### config.mk
export PLATFORM = ihp-sg13g2
export DESIGN_NAME = fetch_unit_flat
export DESIGN_NICKNAME = d
export VERILOG_FILES = /design/src/rtl/fetch_unit_if.sv /design/src/rtl/fetch_unit.sv /design/src/flat_wrapper.sv
export SDC_FILE = /design/constraint.sdc
export NUM_CORES = 1
export LEC_CHECK = 0
export BUFFER_PORTS_ARGS = -buffer_cell sg13g2_buf_2
export CAP_MARGIN = 25
export CORE_UTILIZATION = 28
export DETAILED_ROUTE_END_ITERATION = 6
export HOLD_SLACK_MARGIN = 0.06
export MAX_ROUTING_LAYER = Metal4
export PLACE_DENSITY_LB_ADDON = 0.1
export SYNTH_ARGS = -nofsm -noshare
export SYNTH_HDL_FRONTEND = slang
export SYNTH_SLANG_ARGS = --single-unit
### constraint.sdc
create_clock -name clock -period 2.3 [get_ports clock]
set_input_delay 0 -clock clock [delete_from_list [all_inputs] [get_ports clock]]
set_output_delay 0 -clock clock [all_outputs]
set_load 0.02 [all_outputs]
### src/rtl/fetch_unit_if.sv
// Instruction-memory request/response bus between the fetch unit and IM.
// The fetch unit is the master: it holds IM_req/IM_address steady until IM_ready.
interface fetch_unit_if #(
  parameter int ADDR_W = 10
);
  logic [ADDR_W-1:0] IM_address;
  logic              IM_req;
  logic              IM_ready;
  logic [31:0]       IM_data;

  modport master (output IM_address, output IM_req, input IM_ready, input IM_data);
  modport slave  (input IM_address, input IM_req, output IM_ready, output IM_data);
endinterface

### src/rtl/fetch_unit.sv
// Instruction fetch stage: owns the fetch PC, fetches over the IM bus into ir,
// holds ir for the controller, and handles branch redirects with one flush bubble.
module fetch_unit #(
  parameter int                ADDR_W   = 10,
  parameter logic [ADDR_W-1:0] RESET_PC = '0,
  parameter int                PC_STEP  = 4
) (
  input  logic              clock,
  input  logic              reset,
  input  logic              enable_pc,
  input  logic              branch_valid,
  input  logic [ADDR_W-1:0] branch_target,
  fetch_unit_if.master      im,
  output logic [31:0]       ir,
  output logic              ir_valid,
  output logic [ADDR_W-1:0] ir_pc,
  output logic              fetch_busy
);

  typedef enum logic [1:0] {F_IDLE, F_REQ, F_HOLD, F_FLUSH} state_e;

  state_e            state_q, state_d;
  logic [ADDR_W-1:0] fetch_pc_q, fetch_pc_d;
  logic [ADDR_W-1:0] addr_q, addr_d;
  logic              req_q, req_d;
  logic [31:0]       ir_q, ir_d;
  logic              ir_valid_q, ir_valid_d;
  logic [ADDR_W-1:0] ir_pc_q, ir_pc_d;
  logic              pend_q, pend_d;
  logic [ADDR_W-1:0] tgt_q, tgt_d;

  always_ff @(posedge clock or negedge reset) begin
    if (!reset) begin
      state_q    <= F_IDLE;
      fetch_pc_q <= RESET_PC;
      addr_q     <= '0;
      req_q      <= 1'b0;
      ir_q       <= '0;
      ir_valid_q <= 1'b0;
      ir_pc_q    <= '0;
      pend_q     <= 1'b0;
      tgt_q      <= '0;
    end else begin
      state_q    <= state_d;
      fetch_pc_q <= fetch_pc_d;
      addr_q     <= addr_d;
      req_q      <= req_d;
      ir_q       <= ir_d;
      ir_valid_q <= ir_valid_d;
      ir_pc_q    <= ir_pc_d;
      pend_q     <= pend_d;
      tgt_q      <= tgt_d;
    end
  end

  always_comb begin
    state_d    = state_q;
    fetch_pc_d = fetch_pc_q;
    addr_d     = addr_q;
    req_d      = req_q;
    ir_d       = ir_q;
    ir_valid_d = ir_valid_q;
    ir_pc_d    = ir_pc_q;
    pend_d     = pend_q;
    tgt_d      = tgt_q;
    unique case (state_q)
      F_IDLE, F_FLUSH: begin
        req_d   = 1'b1;
        addr_d  = fetch_pc_q;
        state_d = F_REQ;
      end
      F_REQ: begin
        if (im.IM_ready) begin
          req_d = 1'b0;
          if (!pend_q && !branch_valid) begin
            ir_d       = im.IM_data;
            ir_pc_d    = addr_q;
            ir_valid_d = 1'b1;
            fetch_pc_d = ADDR_W'(addr_q + ADDR_W'(PC_STEP));
            state_d    = F_HOLD;
          end else begin
            // A redirect arriving with the response is newer than any latched one.
            fetch_pc_d = branch_valid ? branch_target : tgt_q;
            pend_d     = 1'b0;
            state_d    = F_FLUSH;
          end
        end else if (branch_valid) begin
          tgt_d  = branch_target;
          pend_d = 1'b1;
        end
      end
      F_HOLD: begin
        if (enable_pc) begin
          ir_valid_d = 1'b0;
          req_d      = 1'b1;
          addr_d     = branch_valid ? branch_target : fetch_pc_q;
          state_d    = F_REQ;
        end else if (branch_valid) begin
          fetch_pc_d = branch_target;
        end
      end
      default: state_d = F_IDLE;
    endcase
  end

  assign im.IM_req     = req_q;
  assign im.IM_address = addr_q;
  assign ir            = ir_q;
  assign ir_valid      = ir_valid_q;
  assign ir_pc         = ir_pc_q;
  assign fetch_busy    = (state_q != F_HOLD);

endmodule

### src/flat_wrapper.sv
// flat-port wrapper written by rule: the top's interface ports become plain ports
module fetch_unit_flat 
#(
  parameter int                ADDR_W   = 10,
  parameter logic [ADDR_W-1:0] RESET_PC = '0,
  parameter int                PC_STEP  = 4
)
  (clock, reset, enable_pc, branch_valid, branch_target, ir, ir_valid, ir_pc, fetch_busy, im_IM_address, im_IM_req, im_IM_ready, im_IM_data);
  fetch_unit_if #(.ADDR_W(ADDR_W)) im_i ();
  input  logic clock;
  input  logic reset;
  input  logic enable_pc;
  input  logic branch_valid;
  input  logic [ADDR_W-1:0] branch_target;
  output logic [31:0] ir;
  output logic ir_valid;
  output logic [ADDR_W-1:0] ir_pc;
  output logic fetch_busy;
  output wire logic [$bits(im_i.IM_address)-1:0] im_IM_address;
  output wire logic [$bits(im_i.IM_req)-1:0] im_IM_req;
  input wire logic [$bits(im_i.IM_ready)-1:0] im_IM_ready;
  input wire logic [$bits(im_i.IM_data)-1:0] im_IM_data;
  assign im_IM_address = im_i.IM_address;
  assign im_IM_req = im_i.IM_req;
  assign im_i.IM_ready = im_IM_ready;
  assign im_i.IM_data = im_IM_data;
  fetch_unit #(.ADDR_W(ADDR_W), .RESET_PC(RESET_PC), .PC_STEP(PC_STEP)) u_core (.clock(clock), .reset(reset), .enable_pc(enable_pc), .branch_valid(branch_valid), .branch_target(branch_target), .im(im_i), .ir(ir), .ir_valid(ir_valid), .ir_pc(ir_pc), .fetch_busy(fetch_busy));
endmodule
# [Word-level counts from Yosys, hierarchy flattened]
# Cells that the tools add are included.
[totals] ff_bits=77 in_bits=47 output_inout_bits=55 wordCells=57
[classes] addsub=1 n_eq_ne=9 mux=22 bitwise_logic=1 n_reduce_logical=15
[ops] op="2-to-1 mux 10 bit" count=6
[ops] op="one-hot mux 10 bit (2 select lines)" count=2
[ops] op="adder 10 x 3 -> 10 bit, second input constant" count=1
[ops] op="inequality test 2 bit, second input constant" count=5
[ops] op="2-to-1 mux 1 bit" count=9
[ops] op="AND reduction 3 bit" count=3
[ops] op="one-hot mux 2 bit (3 select lines)" count=1
[ops] op="AND reduction 2 bit" count=3
[ops] op="nonzero test 2 bit" count=3
[ops] op="== test 2 bit, second input constant" count=2
[ops] op="2-to-1 mux 2 bit" count=2
[ops] op="AND reduction 4 bit" count=1
[ops] op="one-hot mux 1 bit (3 select lines)" count=1
[ops] op="== test 2 x 1 -> 1 bit, second input constant" count=1
[ops] op="zero test 1 bit" count=2
[ops] op="zero test 2 bit" count=1
[ops] op="inequality test 2 x 1 -> 1 bit, second input constant" count=1
[ops] op="one-hot mux 1 bit (2 select lines)" count=1
[ops] op="OR reduction 2 bit" count=1
[ops] op="logical AND 1 bit" count=1
[ops] op="NOT 1 bit" count=1

# [Logic depth before layout (Yosys ltp)]
# Gate-level depths: netlist (run 1).
[logic_depth] word_depth=5 mapped_depth=10 depth_no_buf=8

# [Worst setup path after synthesis (run 1)]
# OpenSTA, ideal clock, no wires.
[synth_timing] path_kind="flip-flop to flip-flop" from="reg u_core.addr_q[2] (netlist: u_core.im.IM_address[2])" to="reg u_core.fetch_pc_q[9]" setup_time_ns=0.119 t_arrival_ns=0.957 t_required_ns=2.181 path_slack_ns=1.224 stages_incl_launch_ff=6 n_path_buf=0 period_less_slack_ns=1.076 cell_sequence="dfrbpq_1 nand4_1 nor3_2 and3_1 o21ai_1 a21o_1"
[synth_via] elab_chain_cells=4
[synth_lines] element="from (decl)" line="fetch_unit.sv:24" rtl="logic [ADDR_W-1:0] addr_q, addr_d;"
[synth_lines] element="from (signal assigned)" line="fetch_unit.sv:46" rtl="addr_q <= addr_d;"
[synth_lines] element="adder 10 x 3 -> 10 bit" line="fetch_unit.sv:79" rtl="fetch_pc_d = ADDR_W'(addr_q + ADDR_W'(PC_STEP));"
[synth_lines] element="2-to-1 mux 10 bit" line="fetch_unit.sv:75" rtl="if (!pend_q && !branch_valid) begin"
[synth_lines] element="2-to-1 mux 10 bit" line="fetch_unit.sv:73" rtl="if (im.IM_ready) begin"
[synth_lines] element="one-hot mux 10 bit (2 select lines)" line="fetch_unit.sv:66" rtl="unique case (state_q)"
[synth_lines] element="to (signal assigned)" line="fetch_unit.sv:45" rtl="fetch_pc_q <= fetch_pc_d;"
[synth_lines] element="to (decl)" line="fetch_unit.sv:23" rtl="logic [ADDR_W-1:0] fetch_pc_q, fetch_pc_d;"
# Every way passes these cells. The select of a mux whose other input is x is not followed.
# A chain may end at the register's enable or synchronous reset.

# [Worst setup path in the final report (run 1)]
[layout_timing] from="in branch_valid" to="reg u_core.tgt_q[9]"
[layout_via] elab_chain_cells=1
[layout_lines] element="from (decl)" line="flat_wrapper.sv:13" rtl="input logic branch_valid;"
[layout_lines] element="2-to-1 mux 10 bit"
[layout_lines] element="to (signal assigned)" line="fetch_unit.sv:52" rtl="tgt_q <= tgt_d;"
[layout_lines] element="to (decl)" line="fetch_unit.sv:30" rtl="logic [ADDR_W-1:0] tgt_q, tgt_d;"
# Every way passes these cells.

==> summary.txt, run 1 <==
Route
  • Via count: 2558
  • DRT Pass-1 Iters: 4
  • Drt via density: 5.68
  • Antenna Nets Post-Route: 0
  • Avg WL per Cell: 29.5 microns
  • DRT Wirelength: 13.3 mm
  • Final routed DRC violation total: 0
  • DRT iter0 DRCs: 62

Status
  • Failing checks: max-fanout violations
  • Status: complete, but fails checks

Floorplanning
  • DIE WIDTH: ~180 microns
  • Core Region: 0.0219 sq mm
  • Die span in y: 184 microns
  • DIE AREA: 0.0339 sq mm
  • Tap cell count: 0
  • Top-level port count: 102
  • Initial core utilization: 0.284
  • Site Rows: 39

STA
  • Clk_skew: 9.27 ps
  • Period Utilization, post-route: 0.783
  • Max-Slew Margin vs Limit: 0.827
  • # setup viols final: 0
  • RSZ-0062 raised after global routing: false
  • Pins Over Slew Limit: 0
  • Fin. Hold Viols: 0
  • Worst-margin pin slew: between 400 and 500 ps
  • Min cycle time layout: 1800 ps
  • Setup TNS: 0 ps
  • F_max: roughly 560 MHz
  • Max-fanout violation count: 1

Synthesis
  • Post-synthesis sequential area ratio: 0.606
  • Cell taking the most area after synthesis: dfrbpq_1
  • Syn_area_per_cell: approximately 24 sq um
  • Ys flop type: dfrbpq_1
  • Post-synth design cell area: 0.00622 sq mm
  • Cell variety after synth: 30
  • Gate Count Post-Synth: 264
  • #FFs+latches synth: 77
  • Syn nets: 311
  • Most frequent cell after synthesis: dfrbpq_1
  • Commonest cells in the netlist: 77 x dfrbpq_1, 67 x mux2_1, 17 x o21ai_1
  • Yosys warns: 1
  • Top cell type's share of synthesized area: 0.606
  • Area contributors post-synth: dfrbpq_1 61%, mux2_1 20%, buf_8 2.7%

Global route
  • Number of global-route vias before repair: approximately 3000
  • First-pass GRT wire length: 20.8 mm
  • Largest net degree at the start of global routing: 17
  • All-layer global routing usage: 0.0762
  • Overflow after GRT: 0
  • Initial antenna violation count: 0

Placement
  • Port buffer count: 101
  • GPL Wtd Cong: 0.621
  • Final HPWL DP: between 10 and 15 mm

Worst setup path
  • CP Capture Type: register
  • Worst-path maximum fanout: 8
  • Crit Path Category: input port to register
  • Worst EP required: 2470 ps
  • Worst EP arrival: ~2000 ps
  • Critical Path Start Type: input port

Power
  • PD cells: 647 mW/mm^2
  • Leakage power: 0.897 uW
  • Peak supply drop: 0.00563 V

Clock tree
  • Worst skew pair latency: 290 ps
  • TritonCTS clock tree: built
  • Clock sinks: 77
  • Inserted Clock Buffers: 17
  • CTS resizes: 0
  • CTS clk-pin slew, worst paths: 30 ps
  • # H-tree levels: 4
  • Deepest clock path buffer count: 2
  • Clk root buf: buf_8

Final layout
  • Layout Utilization: 0.397
  • Fraction of layout cells with a size suffix above 1: 0.293
  • N_diodes: 0
  • Area Overhead vs Synth: 40.0%
  • Nets@finish: 496

Hold path
  • Worst min path class: input port to register

Job
  • Max cap viols: 0
==> state kept, by name, indices dropped and copies added (netlist names) <==
name	count
u_core.im.IM_address	10
u_core.ir_pc	10
u_core.fetch_pc_q	10
u_core.pend_q	1
u_core.ir	32
u_core.im.IM_req	1
u_core.tgt_q	10
u_core.ir_valid	1
u_core.state_q	2
==> layer usage <==
metal,track usage,wire length (microns),share of wire
Metal4,0,126,0.0095
Metal5,-,0,0
Metal2,0.125,6500,0.49
Metal3,0.0978,6670,0.50
==> stage by stage <==
step           total power, uW  cell area [sq um]  setup WS (ps)  instances  hold WS [ps]
5_1_grt                   5900               8710            349        450           223
2_1_floorplan             3580               6220           1220        264          72.2
3_3_place_gp              4150               7140            959        381           178
6_report                  5640               8710            499        450           257
3_5_place_dp              4140               7140            872        381           180
4_1_cts                   5710               8710            504        450           240
==> cell usage in the layout, fill, tap and decap left out, types with 3 or more instances in the layout <==
cell	n
buf_16	16
buf_2	103
dfrbpq_1	77
xor2_1	3
nor2_2	3
mux2_1	67
nor2_1	15
inv_1	13
nand2b_1	4
o21ai_1	17
nand2_1	9
buf_1	25
dlygate4sd3_1	49
a21oi_1	11
a22oi_1	14
==> report_power, final <==
| group | internal [uW] | switching (uW) |
|---|---|---|
| logic | 681 | 650 |
| clock network | 1040 | 439 |
| registers | 2590 | 234 |
==> cell families after synthesis <==
| family | after synthesis | synth area share |
|---|---|---|
| flops | 77 | 0.606 |
| mux | 67 | 0.195 |
| simple gates | 46 | 0.0662 |
| compound gates | 45 | 0.0720 |
| buf+inv | 24 | 0.0484 |
| xor+xnor | 5 | 0.0117 |
==> worst paths after layout <==
check | start | end | slack [ps] | depth (start not counted)
worst max register to register | u_core.state_q[0]$_DFFE_PN0P_ | u_core.tgt_q[9]$_DFFE_PN0P_ | 620 | 6
worst min register to register | u_core.ir_pc[4]$_DFFE_PN0P_ | u_core.ir_pc[4]$_DFFE_PN0P_ | 310 | 1
worst max-delay path | branch_valid | u_core.tgt_q[9]$_DFFE_PN0P_ | 500 | 9
min in group asynchronous | reset | u_core.fetch_pc_q[1]$_DFFE_PN0P_ | 310 | 2
max in group asynchronous | reset | u_core.ir_pc[8]$_DFFE_PN0P_ | 1170 | 5
worst min-delay path | im_IM_data[16] | u_core.ir[16]$_DFFE_PN0P_ | 260 | 3
==> area by class of cell <==
| class | instances | area (sq um) |
|---|---|---|
| clock inverters | 3 | 16.3 |
| fillers | 1336 | 13200 |
| multi-input cells | 163 | 2150 |
| flip-flops and latches | 77 | 3770 |
| inverters | 12 | 83.5 |
| repair buffers | 178 | 1940 |
| clock buffers | 17 | 749 |
==> worst max-delay path: stages <==
cell	delay [ps]
dlygate4sd3_1	350
buf_2	80
buf_1	160
inv_1	90
nor3_1	340
nand2_1	110
dlygate4sd3_1	400
o21ai_1	50
dlygate4sd3_1	390
==> repair_timing <==
item                      CTS  global route
hold endpoints to repair   66             0
hold buffers               49             0
setup buffers               0             0
Power figures use the tool's default switching activity.
==> run 2, diff against run 1 <==
==> constraint.sdc (replaced) <==
create_clock -name clock -period 1.75 [get_ports clock]
set_input_delay 0 -clock clock [delete_from_list [all_inputs] [get_ports clock]]
set_output_delay 0 -clock clock [all_outputs]
set_load 0.02 [all_outputs]
==> run 2 against run 1 <==
Compared with the run above:
- power rose by 31%
- the flow still finishes with violations (max-fanout violations)
- non-clock buffer count down 3
- critical endpoint is now u_core.ir[12]$_DFFE_PN0P_
- largest cell class unchanged
- largest power group unchanged
- critical path depth down 4
==> summary.txt, run 2 (synthesis gave the netlist of run 1 again) <==
Status
  • Status: complete, but fails checks
  • Failing checks: max-fanout violations

Power
  • Leakage power: 0.901 uW (+0.43%)
  • PD cells: 856 mW/mm^2 (+32%)
  • Overall power: 7410 uW (+31%)
  • Peak supply drop: 0.00735 V (+31%)

Route
  • Via count: 2516 (-1.6%)
  • DRT Pass-1 Iters: 4 (unchanged)
  • DRT iter0 DRCs: 56 (-9.7%)
  • DRT Wirelength: 13.5 mm (+1.8%)
  • Final routed DRC violation total: 0 (unchanged)
  • Avg WL per Cell: 30.3 microns (+2.4%)
  • Antenna Nets Post-Route: 0 (unchanged)
  • Drt via density: 5.63 (-0.98%)

Clock tree
  • Deepest clock path buffer count: 2 (unchanged)
  • Clock sinks: 77 (unchanged)
  • # H-tree levels: 4 (unchanged)
  • CTS resizes: 0 (unchanged)
  • TritonCTS clock tree: built
  • Worst skew pair latency: 290 ps (about the same)
  • Clk root buf: buf_8
  • CTS clk-pin slew, worst paths: 30 ps (about the same)
  • Inserted Clock Buffers: 17 (unchanged)

Worst setup path
  • Worst EP required: 1920 ps (-550 ps)
  • CP Capture Type: register
  • Slowest-stage cell, CP: buf_1
  • Crit Path Category: register to register
  • Worst EP arrival: 1540 ps (-430 ps)
  • Worst-path maximum fanout: 8 (unchanged)
  • Critical Path, Cell by Cell: nand3b_1 -> nor3_1 -> buf_1 -> buf_1 -> mux2_1
  • CP peak stage delay: 250 ps (-150 ps)
  • Crit path max-delay family: buffers and inverters
  • Buf/Inv on CP: 2 (-4)
  • Critical Path Start Type: register
  • Cell mode on critical path: buf_1

Floorplanning
  • Initial core utilization: 0.284 (unchanged)
  • Top-level port count: 102 (unchanged)
  • DIE WIDTH: 184 microns (unchanged)
  • Tap cell count: 0 (unchanged)
  • Core Region: 0.0219 sq mm (unchanged)
  • Site Rows: 39 (unchanged)
  • Die span in y: 184 microns (unchanged)
  • DIE AREA: 0.0339 sq mm (unchanged)

STA
  • Setup TNS: 0 ps (unchanged)
  • RSZ-0062 raised after global routing: false
  • Period Utilization, post-route: 0.784
  • Max-fanout violation count: 1 (unchanged)
  • Worst-margin pin slew: 480 ps (+47.4 ps)
  • Clk_skew: 3.29 ps (-5.98 ps)
  • Fin. Hold Viols: 0 (unchanged)
  • # setup viols final: 0 (unchanged)
  • Min cycle time layout: 1370 ps
  • Max-Slew Margin vs Limit: 0.809 (-0.0189)
  • F_max: 729 MHz
  • Pins Over Slew Limit: 0 (unchanged)

Global route
  • First-pass GRT wire length: 20.5 mm (-1.7%)
  • All-layer global routing usage: 0.0757 (-0.000483)
  • Number of global-route vias before repair: 2939 (-3.2%)
  • Overflow after GRT: 0 (unchanged)
  • Largest net degree at the start of global routing: 17 (unchanged)
  • Initial antenna violation count: 0 (unchanged)

Final layout
  • Register Area: 0.00377 sq mm (unchanged)
  • Commonest non-fill, non-tap cells in the layout: 103 x buf_2, 77 x dfrbpq_1, 67 x mux2_1
  • Multi-input gate area: 0.00215 sq mm (unchanged)
  • Commonest non-fill, non-tap cell in the layout: buf_2
  • Fraction of layout cells with a size suffix above 1: 0.295 (+0.00197)
  • Max reg flops: 32 (unchanged)
  • Area Overhead vs Synth: 39.2%
  • Non-Filler Instances: 447 (-0.67%)
  • Filler cells: 1339 (+0.22%)
  • Nets@finish: 493 (-0.60%)
  • N_diodes: 0 (unchanged)
  • Design Area, Final: 0.00866 sq mm (-0.56%)

Placement
  • GPL Wtd Cong: 0.622 (+0.16%)
  • Dpl cells: 381 (unchanged)
  • Port buffer count: 101 (unchanged)
  • Final HPWL DP: 10.3 mm (+1.3%)
  • Placed Instance Area: 0.00714 sq mm (unchanged)

Job
  • Max cap viols: 0 (unchanged)

Hold path
  • Worst min path class: input port to register
run 2: cell types whose count changed in the layout (fill, tap and decap cells not counted):
cell / change
dlygate4sd3_1: -3
run 2: stage by stage:
| step | worst slack [ps] | util | hold slack, ps |
|---|---|---|---|
| finish | 378 | 0.395 | 260 |
| CTS | 316 | 0.395 | 242 |
| detailed placement | 320 | 0.326 | 183 |
| floorplan | 674 | - | 72.2 |
| global placement | 327 | 0.326 | 174 |
| global route | 211 | 0.395 | 237 |
run 2: area by class of cell:
| class | instances | area share |
|---|---|---|
| Multi-Input combinational cell | 163 | 0.248 |
| Timing Repair Buffer | 175 | 0.218 |
| Sequential cell | 77 | 0.436 |
| Clock inverter | 3 | 0.00189 |
| Inverter | 12 | 0.00964 |
| Clock buffer | 17 | 0.0865 |
run 2: what timing repair did:
| item | in CTS | in global routing |
|---|---|---|
| setup buffers | 0 | 0 |
| hold buffers | 46 | 0 |
| hold endpoints to repair | 67 | 0 |
run 2: final timing paths:
check | cells past startpoint | slack, ps | endpoint | from
setup reg to reg | 5 | 380 | u_core.ir[12]$_DFFE_PN0P_ | u_core.state_q[0]$_DFFE_PN0P_
min in group asynchronous | 2 | 330 | u_core.fetch_pc_q[9]$_DFFE_PN0P_ | reset
hold / removal | 3 | 260 | u_core.ir[11]$_DFFE_PN0P_ | im_IM_data[11]
max in group asynchronous | 4 | 870 | u_core.ir_pc[7]$_DFFE_PN0P_ | reset
hold reg to reg | 2 | 310 | u_core.tgt_q[9]$_DFFE_PN0P_ | u_core.tgt_q[9]$_DFFE_PN0P_
setup / recovery | 5 | 380 | u_core.ir[12]$_DFFE_PN0P_ | u_core.state_q[0]$_DFFE_PN0P_
run 2: worst register-to-register path, stage by stage, from the launching register on:
cell,delay (ps)
dfrbpq_1,210
nand3b_1,200
nor3_1,180
buf_1,200
buf_1,260
mux2_1,210
run 2: layer usage:
metal | wire (microns) | share of wire | vias to the layer above | global-route usage
Metal5 | 0 | 0 | - | -
Metal4 | 40 | 0.0030 | 0 | 0
Metal3 | 6960 | 0.51 | 6 | 0.102
Metal2 | 6530 | 0.48 | 1148 | 0.118
Metal1 | - | - | 1362 | -
run 2: power by group:
part	switching, uW	internal (uW)	total, uW
registers	313	3410	3720
clock network	586	1370	1960
logic	853	884	1740
total	1750	5660	7410
